**config.mk**
```make
export PLATFORM = asap7
export DESIGN_NAME = alu_result_select_reg
export DESIGN_NICKNAME = d
export VERILOG_FILES = /design/src/rtl/alu_result_select_reg.sv
export SDC_FILE = /design/constraint.sdc
export NUM_CORES = 1
export LEC_CHECK = 0
export BUFFER_PORTS_ARGS = -buffer_cell BUFx2_ASAP7_75t_R
export CAP_MARGIN = 10
export CORE_ASPECT_RATIO = 1.75
export CORE_MARGIN = 3
export CORE_UTILIZATION = 54
export CORNER = BC
export CTS_BUF_LIST = BUFx8_ASAP7_75t_R BUFx16f_ASAP7_75t_R
export DETAILED_ROUTE_END_ITERATION = 7
export PLACE_DENSITY_LB_ADDON = 0.12
export SLEW_MARGIN = 25
export SYNTH_ARGS = -nofsm -noshare
export SYNTH_HDL_FRONTEND = slang
export SYNTH_SLANG_ARGS = --single-unit
```
**constraint.sdc**
```tcl
# times in ps, capacitances in fF
create_clock -name clk -period 250 [get_ports clk]
set_input_delay 50 -clock clk [delete_from_list [all_inputs] [get_ports clk]]
set_output_delay 50 -clock clk [all_outputs]
set_load 1 [all_outputs]
```
**src/rtl/alu_result_select_reg.sv**
```systemverilog
// Selects one of NUM_SRC unit results, derives flags, registers through a 2-entry skid buffer.
// Optional macro ALU_STICKY_FLAGS_EN adds clr_sticky, sticky_ovf and sticky_err.
module alu_result_select_reg #(
    parameter int WIDTH   = 32,
    parameter int NUM_SRC = 4,
    parameter int SEL_W   = 2
) (
    input  logic                     clk,
    input  logic                     rst_n,
    input  logic                     in_valid,
    output logic                     in_ready,
    input  logic [SEL_W-1:0]         sel,
    input  logic [NUM_SRC*WIDTH-1:0] src_data,
    input  logic [NUM_SRC-1:0]       src_carry,
    input  logic [NUM_SRC-1:0]       src_ovf,
    output logic                     out_valid,
    input  logic                     out_ready,
    output logic [WIDTH-1:0]         result,
    output logic                     flag_zero,
    output logic                     flag_neg,
    output logic                     flag_carry,
    output logic                     flag_ovf,
`ifdef ALU_STICKY_FLAGS_EN
    input  logic                     clr_sticky,
    output logic                     sticky_ovf,
    output logic                     sticky_err,
`endif
    output logic                     sel_err
);

    typedef struct packed {
        logic [WIDTH-1:0] result;
        logic             zero;
        logic             neg;
        logic             carry;
        logic             ovf;
        logic             err;
    } entry_t;

    typedef enum logic [1:0] {
        EMPTY = 2'd0,
        ONE   = 2'd1,
        FULL  = 2'd2
    } state_t;

    state_t state;
    entry_t head;
    entry_t skid;
    entry_t nxt;
    logic   hit;
    logic   accept;
    logic   pop;

    assign accept = in_valid && in_ready;
    assign pop    = out_valid && out_ready;

    // Loop compare instead of a range check keeps sel_err well defined when NUM_SRC == 2**SEL_W.
    always_comb begin
        nxt = '0;
        hit = 1'b0;
        for (int unsigned i = 0; i < NUM_SRC; i++) begin
            if (sel == SEL_W'(i)) begin
                hit        = 1'b1;
                nxt.result = src_data[i*WIDTH +: WIDTH];
                nxt.carry  = src_carry[i];
                nxt.ovf    = src_ovf[i];
            end
        end
        nxt.err  = !hit;
        nxt.zero = (nxt.result == '0);
        nxt.neg  = nxt.result[WIDTH-1];
    end

    always_ff @(posedge clk or negedge rst_n) begin
        if (!rst_n) begin
            state     <= EMPTY;
            head      <= '0;
            skid      <= '0;
            in_ready  <= 1'b1;
            out_valid <= 1'b0;
        end else begin
            case (state)
                EMPTY: begin
                    if (accept) begin
                        head      <= nxt;
                        state     <= ONE;
                        out_valid <= 1'b1;
                    end
                end
                ONE: begin
                    if (accept && !pop) begin
                        skid     <= nxt;
                        state    <= FULL;
                        in_ready <= 1'b0;
                    end else if (!accept && pop) begin
                        state     <= EMPTY;
                        out_valid <= 1'b0;
                    end else if (accept && pop) begin
                        head <= nxt;
                    end
                end
                FULL: begin
                    if (pop) begin
                        head     <= skid;
                        state    <= ONE;
                        in_ready <= 1'b1;
                    end
                end
                default: begin
                    state     <= EMPTY;
                    in_ready  <= 1'b1;
                    out_valid <= 1'b0;
                end
            endcase
        end
    end

    assign result     = head.result;
    assign flag_zero  = head.zero;
    assign flag_neg   = head.neg;
    assign flag_carry = head.carry;
    assign flag_ovf   = head.ovf;
    assign sel_err    = head.err;

`ifdef ALU_STICKY_FLAGS_EN
    // A set in the same cycle as a clear wins.
    always_ff @(posedge clk or negedge rst_n) begin
        if (!rst_n) begin
            sticky_ovf <= 1'b0;
            sticky_err <= 1'b0;
        end else begin
            sticky_ovf <= (sticky_ovf && !clr_sticky) || (pop && head.ovf);
            sticky_err <= (sticky_err && !clr_sticky) || (pop && head.err);
        end
    end
`endif

endmodule

```
**asap7_excerpts/config.mk**
```make
# Excerpt of asap7/config.mk
# The design's config.mk overrides what is set with ?=.
export DONT_USE_CELLS          = *x1p*_ASAP7* *xp*_ASAP7*
export DONT_USE_CELLS          += SDF* ICG*
export IO_PLACER_H             ?= M4
export IO_PLACER_V             ?= M5
export MIN_ROUTING_LAYER       ?= M2
export MIN_CLK_ROUTING_LAYER   ?= M4
export MAX_ROUTING_LAYER       ?= M7
```
**asap7_excerpts/tech.lef**
```lef
# Excerpt of asap7/lef/asap7_tech_1x_201209.lef
LAYER M2
  TYPE ROUTING ;
  DIRECTION HORIZONTAL ;
  WIDTH 0.018 ;
  PITCH 0.045 0.036 ;
END M2
LAYER M3
  TYPE ROUTING ;
  DIRECTION VERTICAL ;
  PITCH 0.036 ;
  WIDTH 0.018 ;
END M3
LAYER M4
  TYPE ROUTING ;
  DIRECTION HORIZONTAL ;
  PITCH 0.048 ;
  WIDTH 0.024 ;
END M4
LAYER M5
  TYPE ROUTING ;
  DIRECTION VERTICAL ;
  PITCH 0.048 ;
  WIDTH 0.024 ;
END M5
LAYER M6
  TYPE ROUTING ;
  DIRECTION HORIZONTAL ;
  PITCH 0.064 ;
  WIDTH 0.032 ;
END M6
LAYER M7
  TYPE ROUTING ;
  DIRECTION VERTICAL ;
  PITCH 0.064 ;
  WIDTH 0.032 ;
  TYPE ROUTING ;
  DIRECTION VERTICAL ;
END M7
# Excerpt of asap7/lef/asap7sc7p5t_28_R_1x_220121a.lef
SITE asap7sc7p5t
  CLASS CORE ;
  SIZE 0.054 BY 0.270 ;
END asap7sc7p5t
```
**asap7_excerpts/setRC.tcl**
```tcl
# Excerpt of asap7/setRC.tcl
# kohm/um and fF/um, for estimates until the routed wires are extracted.
set_layer_rc -layer M2 -resistance 4.62311E-02 -capacitance 1.84542E-01
set_layer_rc -layer M3 -resistance 3.63251E-02 -capacitance 1.53955E-01
set_layer_rc -layer M4 -resistance 2.03083E-02 -capacitance 1.89434E-01
set_layer_rc -layer M5 -resistance 1.93005E-02 -capacitance 1.71593E-01
set_layer_rc -layer M6 -resistance 1.18619E-02 -capacitance 1.76146E-01
set_layer_rc -layer M7 -resistance 1.25311E-02 -capacitance 1.47030E-01
set_wire_rc -signal -resistance 3.23151E-02 -capacitance 1.73323E-01
set_wire_rc -clock -resistance 5.13971E-02 -capacitance 1.44549E-01
```
**asap7_excerpts/cells.lib**
```liberty
/* Excerpt of the cell library that the flow read, with its values unchanged. Cells: for some kinds
   of gate, the type with the most total area after synthesis (run 1). It also covers part of the
   worst setup path after synthesis (run 1). Delay tables are given for some arcs of that path, cut
   to the rows and columns near its slews and loads. Of an arc's conditions, only those that set its
   delay on the path are kept. All files have the units and conditions of the first. Other cells,
   attributes and tables are omitted. */
/* asap7/lib/NLDM/asap7sc7p5t_AO_RVT_FF_nldm_211120.lib.gz */
library (asap7sc7p5t_AO_RVT_FF_nldm_211120) {
  delay_model : table_lookup;
  capacitive_load_unit (1,ff);
  leakage_power_unit : "1pW";
  time_unit : "1ps";
  voltage_unit : "1V";
  nom_temperature : 0;
  nom_voltage : 0.77;
  operating_conditions (PVT_0P77V_0C) {
    process : 1;
    temperature : 0;
    voltage : 0.77;
  }
  lu_table_template (delay_template_7x7_x1) {
    variable_1 : input_net_transition;
    variable_2 : total_output_net_capacitance;
  }
  cell (AO221x2_ASAP7_75t_R) {
    area : 0.16038;
    pin (Y) {
      direction : output;
      function : "(A1 * A2) + (B1 * B2) + (C)";
      timing () {
        related_pin : "B1";
        timing_sense : positive_unate;
        timing_type : combinational;
        when : "(A1 * !A2 * B2 * !C)";
        cell_rise (delay_template_7x7_x1) {
          index_1 ("5, 10, 20");
          index_2 ("1.44, 2.88");
          values ( \
            "20.8933, 23.8446", \
            "22.2951, 25.3573", \
            "25.2001, 28.1373" \
          );
        }
      }
    }
    pin (A1) {
      direction : input;
      capacitance : 0.523944;
    }
    pin (A2) {
      direction : input;
      capacitance : 0.489429;
    }
    pin (B1) {
      direction : input;
      capacitance : 0.570629;
    }
    pin (B2) {
      direction : input;
      capacitance : 0.537131;
    }
    pin (C) {
      direction : input;
      capacitance : 0.533998;
    }
  }
  cell (AOI21x1_ASAP7_75t_R) {
    area : 0.11664;
    leakage_power () {
      value : 80.7926;
    }
    pin (Y) {
      direction : output;
      function : "(!A1 * !B) + (!A2 * !B)";
    }
    pin (A1) {
      direction : input;
      capacitance : 1.23979;
    }
    pin (A2) {
      direction : input;
      capacitance : 1.08977;
    }
    pin (B) {
      direction : input;
      capacitance : 1.24162;
    }
  }
}
/* asap7/lib/NLDM/asap7sc7p5t_INVBUF_RVT_FF_nldm_220122.lib.gz */
library (asap7sc7p5t_INVBUF_RVT_FF_nldm_211120) {
  lu_table_template (delay_template_7x7_x1) {
    variable_1 : input_net_transition;
    variable_2 : total_output_net_capacitance;
  }
  cell (BUFx6f_ASAP7_75t_R) {
    area : 0.1458;
    pin (Y) {
      direction : output;
      function : "A";
      timing () {
        related_pin : "A";
        timing_sense : positive_unate;
        timing_type : combinational;
        cell_fall (delay_template_7x7_x1) {
          index_1 ("5, 10, 20");
          index_2 ("2.88, 5.76, 11.52");
          values ( \
            "11.6621, 13.293, 16.0337", \
            "13.3651, 14.9841, 17.745", \
            "16.4406, 18.0847, 20.795" \
          );
        }
      }
    }
    pin (A) {
      direction : input;
      capacitance : 1.33316;
    }
  }
  cell (INVx1_ASAP7_75t_R) {
    area : 0.04374;
    leakage_power () {
      value : 32.6162;
    }
    pin (Y) {
      direction : output;
      function : "!A";
    }
    pin (A) {
      direction : input;
      capacitance : 0.683716;
    }
  }
}
/* asap7/lib/NLDM/asap7sc7p5t_OA_RVT_FF_nldm_211120.lib.gz */
library (asap7sc7p5t_OA_RVT_FF_nldm_211120) {
  lu_table_template (delay_template_7x7_x1) {
    variable_1 : input_net_transition;
    variable_2 : total_output_net_capacitance;
  }
  cell (OA211x2_ASAP7_75t_R) {
    area : 0.11664;
    leakage_power () {
      value : 109.87;
    }
    pin (Y) {
      direction : output;
      function : "(A1 * B * C) + (A2 * B * C)";
      timing () {
        related_pin : "B";
        timing_sense : positive_unate;
        timing_type : combinational;
        when : "(A1 * !A2 * C)";
        cell_rise (delay_template_7x7_x1) {
          index_1 ("5, 10, 20");
          index_2 ("1.44, 2.88, 5.76");
          values ( \
            "19.9853, 22.859, 27.6357", \
            "21.0047, 23.8775, 28.6563", \
            "23.1398, 26.0131, 30.7879" \
          );
        }
      }
    }
    pin (A1) {
      direction : input;
      capacitance : 0.541166;
    }
    pin (A2) {
      direction : input;
      capacitance : 0.570419;
    }
    pin (B) {
      direction : input;
      capacitance : 0.437017;
    }
    pin (C) {
      direction : input;
      capacitance : 0.447261;
    }
  }
  cell (OA22x2_ASAP7_75t_R) {
    area : 0.1458;
    pin (Y) {
      direction : output;
      function : "(A1 * B1) + (A1 * B2) + (A2 * B1) + (A2 * B2)";
      timing () {
        related_pin : "A1";
        timing_sense : positive_unate;
        timing_type : combinational;
        when : "(!A2 * B1 * !B2)";
        cell_rise (delay_template_7x7_x1) {
          index_1 ("10, 20");
          index_2 ("1.44, 2.88, 5.76");
          values ( \
            "18.1024, 20.6611, 25.0419", \
            "21.1577, 23.6848, 28.0538" \
          );
        }
      }
    }
    pin (A1) {
      direction : input;
      capacitance : 0.610814;
    }
    pin (A2) {
      direction : input;
      capacitance : 0.649591;
    }
    pin (B1) {
      direction : input;
      capacitance : 0.563203;
    }
    pin (B2) {
      direction : input;
      capacitance : 0.618206;
    }
  }
}
/* asap7/lib/NLDM/asap7sc7p5t_SIMPLE_RVT_FF_nldm_211120.lib.gz */
library (asap7sc7p5t_SIMPLE_RVT_FF_nldm_250407) {
  lu_table_template (delay_template_7x7) {
    variable_1 : input_net_transition;
    variable_2 : total_output_net_capacitance;
  }
  cell (AND5x1_ASAP7_75t_R) {
    area : 0.11664;
    pin (Y) {
      direction : output;
      function : "(A * B * C * D * E)";
      timing () {
        related_pin : "E";
        timing_sense : positive_unate;
        timing_type : combinational;
        cell_rise (delay_template_7x7) {
          index_1 ("5, 10");
          index_2 ("5.76, 11.52");
          values ( \
            "43.2578, 59.1709", \
            "43.8972, 59.8088" \
          );
        }
      }
    }
    pin (A) {
      direction : input;
      capacitance : 0.565781;
    }
    pin (B) {
      direction : input;
      capacitance : 0.521039;
    }
    pin (C) {
      direction : input;
      capacitance : 0.519626;
    }
    pin (D) {
      direction : input;
      capacitance : 0.519304;
    }
    pin (E) {
      direction : input;
      capacitance : 0.560405;
    }
  }
  cell (NAND2x1_ASAP7_75t_R) {
    area : 0.08748;
    cell_leakage_power : 73.0228;
    leakage_power () {
      value : 73.0228;
    }
    pin (Y) {
      direction : output;
      function : "(!A) + (!B)";
      timing () {
        related_pin : "A";
        timing_sense : negative_unate;
        timing_type : combinational;
        cell_rise (delay_template_7x7) {
          index_1 ("5, 10, 20");
          index_2 ("0.72, 1.44");
          values ( \
            "7.75494, 9.7572", \
            "9.39398, 11.4082", \
            "12.2943, 14.6909" \
          );
        }
      }
    }
    pin (A) {
      direction : input;
      capacitance : 1.07898;
    }
    pin (B) {
      direction : input;
      capacitance : 1.08055;
    }
  }
}
/* asap7/lib/NLDM/asap7sc7p5t_SEQ_RVT_FF_nldm_220123.lib */
library (asap7sc7p5t_SEQ_RVT_FF_nldm_220123) {
  cell (DFFASRHQNx1_ASAP7_75t_R) {
    area : 0.37908;
    leakage_power () {
      value : 190.671;
    }
    pin (QN) {
      direction : output;
      function : "IQN";
    }
    pin (CLK) {
      direction : input;
      capacitance : 0.503152;
    }
    pin (D) {
      direction : input;
      capacitance : 0.623429;
    }
    pin (RESETN) {
      direction : input;
      capacitance : 0.802909;
    }
    pin (SETN) {
      direction : input;
      capacitance : 1.16446;
    }
    ff (IQN,IQNN) {
      clear : "!SETN";
      clocked_on : "CLK";
      next_state : "!D";
      preset : "!RESETN";
    }
  }
}
```
== Word-level counts from Yosys, hierarchy flattened ==
Cells that the tools add are included.
Storage, ports and cells
  flip-flop bits (word level): 78
  bits in latches: 0
  RAM bits: 0
  bits in read-only memories: 0
  bits of input ports: 142
  output and inout bits: 39
  logic and storage cells: 77
  memories kept: 0
Operators by class
  add/subtract/negate cells: 0
  multipliers: 0
  divide/modulo/power cells: 0
  $lt $le $gt $ge: 0
  equal/unequal tests: 13
  shift-type cells: 0
  multiplexer cells: 30
  bitwise gates (word level): 2
  reductions and logical operators: 17
Operators with widths (number)
  37-bit 2-to-1 mux: 5
  32-bit 2-to-1 mux: 4
  37-bit case mux with 3 select lines: 1
  32-bit logical NOT: 1
  2-bit 2-to-1 mux: 8
  2-bit inequality test (second input constant): 7
  1-bit 2-to-1 mux: 9
  2-bit equality test (second input constant): 3
  1-bit case mux with 3 select lines: 2
  2-bit case mux with 3 select lines: 1
  3-bit AND reduction: 2
  6-bit AND reduction: 1
  1-bit logical AND: 5
  2-bit by 1-bit equality test with 1-bit output (second input constant): 2
  2-bit logical NOT: 2
  4-bit AND reduction: 1
  1-bit logical NOT: 3
  3-bit inequality test (second input constant): 1
  3-bit nonzero test: 1
  1-bit inverter: 2
  2-bit AND reduction: 1

== Depth between registers and ports, before layout ==
Gate-level depths: netlist (run 1).
  depth in word-level cells: 10
  gate-level depth with buffers: 9
  gate-level depth less buffers: 6

== Worst setup path after synthesis (run 1) ==
Ideal clock, no wire load.
  path type: input to register
  start: in sel[1]
  end: reg head (netlist bit flag_zero)
  setup time: 14.8 ps
  data arrival time: 206.7 ps
  data required time: 235.2 ps
  slack: 28.4 ps
  cell stages on the path: 8
  path buffers: 2
  cells stage by stage: BUFx6f BUFx6f NAND2x1 OA211x2 OA22x2 AND5x1 AND4x1 AO221x2
On the way
  word-level cells in the longest chain between the ends: 10
  elaborated cells between the ends (all ways): 14
  classes of those cells: eq/ne (3); mux (9); reduce/logical (2)
Ends and longest elaborated chain
  start: declaration: line 12  | input logic [SEL_W-1:0] sel,
  2-bit logical NOT: line 62  | if (sel == SEL_W'(i)) begin
  32-bit 2-to-1 mux (3 in a row): line 62
  32-bit 2-to-1 mux (*): line 62
  32-bit logical NOT (*): line 70  | nxt.zero = (nxt.result == '0);
  37-bit 2-to-1 mux: line 98  | end else if (accept && pop) begin
  37-bit 2-to-1 mux: line 95  | end else if (!accept && pop) begin
  37-bit 2-to-1 mux: line 91  | if (accept && !pop) begin
  37-bit case mux with 3 select lines (*): line 82  | case (state)
  end signal: assignment: line 85  | head <= nxt;
  end signal: assignment: line 99  | head <= nxt;
  end signal: assignment: line 104  | head <= skid;
  end: declaration: line 47  | entry_t head;
Mark *: on every way between the ends. The rest lies on a longest branch, timed or not. The select of a mux whose other input is x is not followed.
A chain may end at the register's enable or synchronous reset.

== Worst setup path in the final report (run 1) ==
  start: reg state[1]
  end: reg head (netlist bit result[24])
On the way
  word-level cells in the longest chain between the ends: 3
  elaborated cells between the ends (all ways): 11
  classes of those cells: eq/ne (7); mux (1); reduce/logical (3)
Ends and longest elaborated chain
  start: declaration: line 46  | state_t state;
  start signal: assignment: line 76  | state <= EMPTY;
  start signal: assignment: line 86  | state <= ONE;
  start signal: assignment: line 93  | state <= FULL;
  2-bit by 1-bit equality test with 1-bit output, or another cell as far along: line 82
  2-bit inequality test (no line) / 3-bit nonzero test (equally long branches)
  6-bit AND reduction (no line)
Several ways; a longest one is shown, not always the timed one.

== Cells and area after synthesis (run 1), for the excerpt's cell types ==
Instances and area
  DFFASRHQNx1: number 75, area 28.431 µm²
  OA211x2: number 84, area 9.798 µm²
  NAND2x1: number 75, area 6.561 µm²
  AOI21x1: number 50, area 5.832 µm²
  INVx1: number 99, area 4.330 µm²
  OA22x2: number 13, area 1.895 µm²
  BUFx6f: number 7, area 1.021 µm²
  AND5x1: number 4, area 0.467 µm²
  AO221x2: number 1, area 0.160 µm²
  other types (15): number 203, area 18.138 µm²
  all cells: number 611, area 76.632 µm²

== Slew, load and delay along the worst setup path after synthesis (run 1) ==
Ideal clock, no wire load.
Start of the path
  path type: input to register
  arrival at the input port: 50.0 ps
Arc by arc
  BUFx6f: pins A to Y, edge in and out fall to fall, input transition 0.0 ps, fanout 10, load capacitance 11.43 fF, arc delay 14.3 ps
  BUFx6f: pins A to Y, edge in and out fall to fall, input transition 13.1 ps, fanout 10, load capacitance 10.45 fF, arc delay 18.2 ps
  NAND2x1: pins A to Y, edge in and out fall to rise, input transition 12.4 ps, fanout 1, load capacitance 0.44 fF, arc delay 9.3 ps
  OA211x2: pins B to Y, edge in and out rise to rise, input transition 9.3 ps, fanout 3, load capacitance 2.31 fF, arc delay 22.6 ps
  OA22x2: pins A1 to Y, edge in and out rise to rise, input transition 12.9 ps, fanout 1, load capacitance 0.56 fF, arc delay 17.4 ps
  AND5x1: pins E to Y, edge in and out rise to rise, input transition 6.2 ps, fanout 1, load capacitance 0.61 fF, arc delay 29.2 ps
  AND4x1: pins C to Y, edge in and out rise to rise, input transition 11.7 ps, fanout 2, load capacitance 1.22 fF, arc delay 24.2 ps
  AO221x2: pins B1 to Y, edge in and out rise to rise, input transition 13.4 ps, fanout 1, load capacitance 0.62 fF, arc delay 21.6 ps
End of the path
  data arrival time: 206.7 ps
  data required time: 235.2 ps
  slack: 28.4 ps

==> results of run 1 <==
synth_stat cells:
master / n / area, um2
OR2x2: 32 / 2.80
DFFASRHQNx1: 75 / 28.4
AND4x1: 1 / 0.102
OA21x2: 24 / 2.45
BUFx4f: 1 / 0.117
OR3x1: 24 / 2.10
AO21x1: 23 / 2.01
NOR2x1: 22 / 1.92
BUFx12f: 1 / 0.262
NAND2x1: 75 / 6.56
OA211x2: 84 / 9.80
INVx1: 99 / 4.33
TIEHIx1: 1 / 0.0437
INVx3: 1 / 0.0729
AOI21x1: 50 / 5.83
AND2x2: 4 / 0.350
OA22x2: 13 / 1.90
BUFx6f: 7 / 1.02
AND5x1: 4 / 0.467
BUFx3: 3 / 0.262
AO221x2: 1 / 0.160
BUFx2: 31 / 2.26
OAI21x1: 11 / 1.28
AND3x1: 24 / 2.10
worst max-delay path: stages, from the launching register on:
cell and delay, ps:
DFFASRHQNx1 55, INVx1 18, AND2x2 20, OA21x2 20, AO21x1 17, BUFx3 24
OA211x2 37, AOI21x1 9
per-layer routing:
| metal | vias to the layer above | part of all wire [%] | track usage, % | wire length (um) |
|---|---|---|---|---|
| M5 | 2 | 7.5 | 3.90 | 160 |
| M7 | - | 0 | 0 | 0 |
| M6 | 0 | 0.14 | 0 | 3 |
| M1 | 2543 | - | - | - |
| M2 | 3427 | 28 | 12.9 | 592 |
| M3 | 484 | 43 | 14.0 | 919 |
| M4 | 95 | 22 | 7.86 | 463 |
how the worst max path moves through the flow:
stage | cells past startpoint | slack, ps | to | from
after floorplan | 8 | 28 | flag_zero$_DFFE_PN0P_ | sel[1]
after global placement | 8 | 3 | flag_zero$_DFFE_PN0P_ | sel[1]
after detailed placement | 8 | -0.5 | flag_zero$_DFFE_PN0P_ | sel[1]
after CTS | 7 | 30 | result[24]$_DFFE_PN0P_ | state[1]$_DFFE_PN0P_
after global routing | 7 | 21 | result[19]$_DFFE_PN0P_ | state[1]$_DFFE_PN0P_
final | 7 | 26 | result[24]$_DFFE_PN0P_ | state[1]$_DFFE_PN0P_
per-stage QoR:
step           total power, uW  worst slack (ps)  instance area (um2)
2_1_floorplan              501              28.4                 79.9
3_3_place_gp               593              3.43                 97.9
3_5_place_dp               596            -0.458                 97.9
4_1_cts                   1130              30.4                  101
5_1_grt                   1150              20.9                  101
6_report                  1120              25.5                  101
power by group through the flow:
| stage | logic, uW | registers, uW | clock network, uW |
|---|---|---|---|
| global placement | 224 | 369 | 0 |
| global route | 239 | 362 | 553 |
| detailed placement | 227 | 369 | 0 |
| CTS | 227 | 363 | 538 |
| floorplan | 132 | 369 | 0 |
| finish | 228 | 363 | 533 |
sequential cells by signal, summed over array words and instances (netlist names):
register,count
in_ready,1
sel_err,1
flag_carry,1
flag_ovf,1
state,2
out_valid,1
result,32
skid,35
flag_zero,1
cells by family after synthesis:
kind of cell           count (synthesis)  share of synthesized area (%)
other                                  1                         0.0571
AOI/OAI and AO/OA                    206                           30.6
and+or+nand+nor                      186                           21.4
DFF                                   75                           37.1
buffers and inverters                143                           10.9
cell type report:
cell class | instances | share of cell area (%)
clock buffer | 11 | 3.05
clock inverter | 4 | 0.216
inverter | 100 | 4.35
multi-input combinational | 392 | 39.3
sequential | 75 | 28.1
tap | 114 | 3.28
tie | 75 | 3.24
timing repair buffer | 238 | 18.4
==> metrics, run 1 <==
Max Cap Viol 0; Clock Power Share 47.5%; Syn Area/Cell 0.125 um2; f_max 4460 MHz; Detailed Routing Iterations Pass 1 4; clk root buf BUFx8; combinational power share 20.3%; Register Area 28.4 um2; worst rel slew slack 70.5%; synth-to-layout area growth 32.1%; Setup violations, final 0; CP Capture Type register; # placed instances 994; crit path max fanout 28; detailed-route via count 6551; final wirelength 2140 um; kind of critical path register to register; nets 1033; P per Cell Area 11100 nW/um2; RD Place Congestion 0.562; Hold Crit Class input port to async pin; setup tns final 0 ps; IO Count 181; maximum VDD drop 8.03 mV; setup bufs post-CTS 0; GRT Total Usage 7.73%; clock-pin slew on the worst setup and hold paths 8 ps; final slew viol count 0; IO buf count 180; fin util 73.4%; vias per inst 6.49; residual DRC count 0; CP Launch Type register; Syn Inst Count 611; hpwl dp 1810 um; status finished clean; Switching Fraction 26.0%; Fill cells 766; grt total ovfl 0; Avg WL per Cell 2.12 um; Critical Path AT 254 ps; number of global-route vias before repair 6199; fin crit share 89.8%; TritonCTS clock tree done; Final Hold Fails 0; FF-to-FF End result[24]$_DFFE_PN0P_; row cnt 57; most frequent cells in the layout 180 x BUFx2, 101 x INVx1, 84 x OA211x2; Yosys warning count 1; Leak Pwr 0.0642 uW; non-filler cells in the finished layout 1009; first-pass GRT wire length 3270 um; final hold slack 11.2 ps; largest net degree at the start of global routing 61; fin crit period 224 ps; Psw 292 uW; ANT cells 0; cts bufs inserted 9; clk buf depth 2; Yosys reg bits 75; antenna-violating nets left 0; multi-input logic area 39.8 um2; unrepaired setup endpoints after global routing no; sequential power share 32.3%; Clk Latency, worst-skew pair 45 ps; R2R Setup Slk 26 ps; clock skew 2.78 ps; register area share after synthesis 37.1%; R2R cell count 7; Core Area 138 um2; Post-Syn Area 76.6 um2; H-tree depth 3; Slew @ Worst Pin 94.5 ps; cell internal pwr 832 uW; Sink Count 75; hold-fix buffers at CTS 0; die area 326 um2; r2r startpoint state[1]$_DFFE_PN0P_; CTS resizes 0; Starting Density 55.5%; Worst Path Required 279 ps; commonest non-fill, non-tap cell in the layout BUFx2; synth unique cells 24; Detailed Route Iter0 Violations 209; Die Ht 21.8 um; share of cells above drive strength 1 45.8%; width of the die 15.0 um
(Power assumes the default switching activity.)
==> run 2, diff against run 1 <==
ABC_AREA = 1   (was unset)
CORE_UTILIZATION = 55   (was 54)
==> run 2 against run 1 <==
Against the previous run:
- routed wire length increased by 8.9%
- total power decreased by 12%
- sequential share of layout area decreased by 1.4 points
- utilization decreased by 1.2 points
- synthesized cell count increased by 8.8%
- largest power group is now sequential cells
==> metrics, run 2 <==
status finished clean; dominant cell type by area after synthesis DFFASRHQNx1; commonest non-fill, non-tap cell in the layout BUFx2; kind of critical path register to register; synth unique cells 29 (+21%); Sink Count 75 (unchanged); Top reg by flops skid; largest net degree at the start of global routing 46 (-25%); register area share after synthesis 33.8% (-3.3 points); cts bufs inserted 9 (unchanged); CTS resizes 0 (unchanged); maximum VDD drop 3.31 mV (-59%); fraction of the mapped netlist area in simple logic gates 35.1% (+14 points); Clk Latency, worst-skew pair 42 ps (-3 ps); Final Hold Fails 0 (unchanged); Avg WL per Cell 2.19 um (+3.4%); final wirelength 2330 um (+8.9%); XOR/XNOR Fraction of Synth Area 0% (unchanged); Main synth FF type DFFASRHQNx1; GRT Total Usage 8.15% (+0.41 points); width of the die 15.3 um (+2.3%); first-pass GRT wire length 3550 um (+8.7%); fin crit share 91.3% (+1.6 points); setup tns final 0 ps (unchanged); Die Ht 22.4 um (+2.7%); setup bufs post-CTS 0 (unchanged); Synth async-reset ratio 100% (unchanged); clk buf depth 2 (unchanged); CP Capture Type register; fin crit period 228 ps (+3.91 ps); antenna-violating nets left 0 (unchanged); Hold Crit Class input port to async pin; unrepaired setup endpoints after global routing no; clock skew 3.51 ps (+0.731 ps); total power 985 uW (-12%); grt total ovfl 0 (unchanged); clk root buf BUFx8; hold-fix buffers at CTS 0 (unchanged); Synth top cells by count 117 x NAND2x1, 101 x INVx1, 100 x AO21x1; synth-to-layout area growth 27.0%; Critical Path AT 258 ps (+4 ps); cells along the critical path INVx1 > NOR2x1 > BUFx3 > INVx1 > BUFx3 > OA21x2 > AO22x1; clock-pin slew on the worst setup and hold paths 16 ps (+8 ps); placed cell area 105 um2 (+6.9%); Setup violations, final 0 (unchanged); IO Count 181 (unchanged); share of cells above drive strength 1 29.5% (-16 points); f_max 4380 MHz (-1.7%); number of global-route vias before repair 6492 (+4.7%); dominant cells by area after synthesis DFFASRHQNx1 34%, NAND2x1 12%, NAND3x1 11%; IO buf count 180 (unchanged); row cnt 59 (+3.5%); Post-Syn Area 84.1 um2 (+9.7%); post-synth top area share 33.8% (-3.3 points); detailed-route via count 6496 (-0.84%); hpwl dp 2030 um (+12%); residual DRC count 0 (unchanged); Fill cells 814 (+6.3%); vias per inst 6.11 (-5.9%); die area 343 um2 (+5.1%); crit path max fanout 35 (+25%); Worst Path Required 279 ps (about the same); Syn Area/Cell 0.126 um2 (+0.81%); worst rel slew slack 76.2% (+5.7 points); H-tree depth 3 (unchanged); fin area 107 um2 (+5.4%); Max Cap Viol 0 (unchanged); Yosys warning count 1 (unchanged); Yosys reg bits 75 (unchanged); RD Place Congestion 0.584 (+4.0%); Leak Pwr 0.0665 uW (+3.6%); CP Launch Type register; crit-path max cell delay 53 ps (-2 ps); final slew viol count 0 (unchanged); Slew @ Worst Pin 76.1 ps (-18.4 ps); count leader, synth NAND2x1; Compound-Gate Fraction of Synth Area 19.8% (-11 points); P per Cell Area 9230 nW/um2 (-17%); post-synthesis adder-cell area fraction 0% (unchanged); CP max stage cell DFFASRHQNx1; Detailed Route Iter0 Violations 108 (-48%); ANT cells 0 (unchanged); largest family of logic cells by synthesized area simple AND/OR/NAND/NOR gates; TritonCTS clock tree done; number of flip-flops under the largest register name 35 (unchanged); Detailed Routing Iterations Pass 1 3 (-1); Starting Density 56.8% (+1.3 points); most frequent cells in the layout 180 x BUFx2, 117 x NAND2x1, 101 x INVx1; Core Area 148 um2 (+7.3%); Syn Inst Count 665 (+8.8%); nets 1083 (+4.8%)
run 2: metal layers:
metal / share of wire [%] / up-vias / wire length, um / GRT usage (%)
M1: - / 2567 / - / -
M2: 29 / 3412 / 666 / 14.3
M3: 46 / 450 / 1080 / 15.8
M4: 21 / 67 / 478 / 7.54
M5: 4.6 / 0 / 108 / 2.64
M6: 0 / 0 / 0 / 0
M7: 0 / - / 0 / 0
run 2: final cells by class:
| cell class | count | area (um2) | share of cell area (%) |
|---|---|---|---|
| Multi-Input combinational cell | 444 | 46.2 | 43.3 |
| Clock buffer | 9 | 1.57 | 1.48 |
| Inverter | 106 | 4.86 | 4.55 |
| Tie cell | 75 | 3.28 | 3.07 |
| Clock inverter | 6 | 0.496 | 0.464 |
| Timing Repair Buffer | 230 | 18.4 | 17.3 |
| Tap cell | 118 | 3.44 | 3.22 |
| Sequential cell | 75 | 28.4 | 26.6 |
run 2: final timing paths:
path                                          end  slack [ps]  cells past startpoint                  start
max in group asynchronous  result[30]$_DFFE_PN0P_         178                      2                  rst_n
setup / recovery             flag_ovf$_DFFE_PN0P_          22                      7   state[0]$_DFFE_PN0P_
setup reg to reg             flag_ovf$_DFFE_PN0P_          22                      7   state[0]$_DFFE_PN0P_
hold / removal                skid[2]$_DFFE_PN0P_          11                      1                  rst_n
hold reg to reg             result[9]$_DFFE_PN0P_          38                      1  result[9]$_DFFE_PN0P_
min in group clk            result[9]$_DFFE_PN0P_          38                      1  result[9]$_DFFE_PN0P_
run 2: power by group:
part | internal (uW) | total, uW | switching, uW
clock | 176 | 355 | 178
combinational | 108 | 263 | 155
sequential | 367 | 367 | 0
total | 652 | 985 | 333
run 2: per-stage QoR:
stage | util, % | worst slack [ps] | cells | hold slack [ps]
floorplan | - | 38.2 | 739 | 24.2
global placement | 70.8 | 13.9 | 1048 | 37.9
detailed placement | 70.8 | 11.6 | 1048 | 38.1
CTS | 72.2 | 26.4 | 1063 | 13.6
global route | 72.2 | 15.8 | 1063 | 12.3
finish | 72.2 | 21.6 | 1063 | 10.8
run 2: cell families after synthesis:
group | after synthesis
AND/OR/NAND/NOR | 276
buffers and inverters | 145
flip-flops | 75
other | 1
AO/OA/AOI/OAI | 168
run 2: critical path, delay by kind of cell (launching register included):
family / cells / cell delay, ps
AOI/OAI and AO/OA: 2 / 36
and+or+nand+nor: 1 / 12
DFF: 1 / 53
buffers and inverters: 4 / 99
==> run 3, diff against run 2 <==
RECOVER_POWER = 25   (was unset)
==> run 3 against run 2 <==
Against the previous run:
- clock power is essentially flat
- via count about the same
- fmax is 0.65% higher
- non-clock buffer count unchanged
- largest power group unchanged
- highest routed layer unchanged
==> metrics, run 3 (synthesis results as in run 2) <==
status finished clean; M2 wire length 662 um (-0.60%); multi-input logic area 46.2 um2 (unchanged); hold-fix buffers at CTS 0 (unchanged); Sink Count 75 (unchanged); Routed M4 length 483 um (+1.0%); width of the die 15.3 um (unchanged); ANT cells 0 (unchanged); Fill cells 813 (-0.12%); RD Place Congestion 0.584 (unchanged); fin crit share 90.8% (-0.59 points); residual DRC count 0 (unchanged); grt total ovfl 0 (unchanged); dpl ws 11.6 ps (unchanged); H-tree depth 3 (unchanged); clock skew 3.51 ps (-0.000870 ps); Top reg by flops skid; Avg WL per Cell 2.19 um (about the same); nets 1083 (unchanged); Setup violations, final 0 (unchanged); CTS resizes 0 (unchanged); Detailed Route Iter0 Violations 92 (-15%); CP Launch Type register; Slew @ Worst Pin 88.1 ps (+12.0 ps); Hold Crit Class input port to async pin; cts bufs inserted 9 (unchanged); r2r startpoint state[0]$_DFFE_PN0P_; FF-to-FF End flag_ovf$_DFFE_PN0P_; R2R Setup Slk 23 ps (about the same); crit path max fanout 35 (unchanged); most frequent cells in the layout 182 x BUFx2, 117 x NAND2x1, 101 x INVx1; hpwl dp 2030 um (unchanged); synth-to-layout area growth 26.9% (about the same); GRT Total Usage 8.15% (unchanged); number of flip-flops under the largest register name 35 (unchanged); Max Cap Viol 0 (unchanged); final wirelength 2330 um (about the same); P per Cell Area 9230 nW/um2 (about the same); clk buf depth 2 (unchanged); IO buf count 180 (unchanged); final slew viol count 0 (unchanged); fin crit period 227 ps (-1.48 ps); antenna-violating nets left 0 (unchanged); clk root buf BUFx8; Starting Density 56.8% (unchanged); detailed-route via count 6490 (-0.092%); die area 343 um2 (unchanged); final setup margin 23.1 ps (+1.48 ps); setup tns final 0 ps (unchanged); Clk Latency, worst-skew pair 42 ps (about the same); Final Hold Fails 0 (unchanged); clock-pin slew on the worst setup and hold paths 16 ps (about the same); Core Area 148 um2 (unchanged); vias per inst 6.11 (about the same); row cnt 59 (unchanged); # placed instances 1048 (unchanged); WL M3 1080 um (unchanged); setup bufs post-CTS 0 (unchanged); Die Ht 22.4 um (unchanged); number of global-route vias before repair 6492 (unchanged); share of cells above drive strength 1 29.5% (unchanged); maximum VDD drop 3.31 mV (about the same); IO Count 181 (unchanged); Worst Path Required 279 ps (about the same); Critical Path AT 256 ps (about the same); Detailed Routing Iterations Pass 1 3 (unchanged); f_max 4410 MHz (+0.65%); first-pass GRT wire length 3550 um (unchanged); worst rel slew slack 72.5% (-3.7 points); largest net degree at the start of global routing 46 (unchanged); Leak Pwr 0.0664 uW (-0.16%); commonest non-fill, non-tap cell in the layout BUFx2; unrepaired setup endpoints after global routing no; Register Area 28.4 um2 (unchanged); kind of critical path register to register; non-filler cells in the finished layout 1063 (unchanged); R2R cell count 7 (unchanged); TritonCTS clock tree done; CP Capture Type register; total power 984 uW (about the same)
[run 3: through the flow]
step           cell area, um2  utilization [%]  hold WS (ps)
4_1_cts                   107             72.2          13.6
3_5_place_dp              105             70.8          38.1
3_3_place_gp              105             70.8          37.9
6_report                  107             72.1          10.3
5_1_grt                   107             72.1          11.7
2_1_floorplan            87.3                -          24.2
[run 3: cell type report]
type | count | share of cell area, %
Multi-Input combinational cell | 444 | 43.4
Sequential cell | 75 | 26.7
Timing Repair Buffer | 230 | 17.2
Inverter | 106 | 4.55
Tap cell | 118 | 3.23
Tie cell | 75 | 3.08
Clock buffer | 9 | 1.48
Clock inverter | 6 | 0.465
[run 3: power by group]
part,internal [uW],switching (uW),total (uW),leakage (uW)
logic,108,155,263,0.0552
clock network,176,178,354,0.00173
registers,368,0,368,0.00947
[run 3: how the worst max path moves through the flow]
stage,from,end,slack [ps],depth (start not counted)
2_1_floorplan,state[0]$_DFFE_PN0P_,result[14]$_DFFE_PN0P_,38,9
6_report,state[0]$_DFFE_PN0P_,flag_ovf$_DFFE_PN0P_,23,7
5_1_grt,state[0]$_DFFE_PN0P_,flag_ovf$_DFFE_PN0P_,16,7
4_1_cts,state[0]$_DFFE_PN0P_,flag_carry$_DFFE_PN0P_,26,7
3_3_place_gp,sel[0],flag_zero$_DFFE_PN0P_,14,12
3_5_place_dp,sel[0],flag_zero$_DFFE_PN0P_,12,12
[run 3: critical path, stage by stage (launching register included)]
cell and delay [ps]:
DFFASRHQNx1 53, INVx1 20, NOR2x1 12, BUFx3 34
INVx1 19, BUFx3 27, OA21x2 21, AO22x1 16
[run 3: layer usage]
metal | track usage, % | share of wire [%] | vias up
M1 | - | - | 2567
M2 | 14.3 | 28 | 3399
M3 | 15.8 | 46 | 455
M4 | 7.54 | 21 | 69
M5 | 2.64 | 4.7 | 0
M6 | 0 | 0 | 0
M7 | 0 | 0 | -
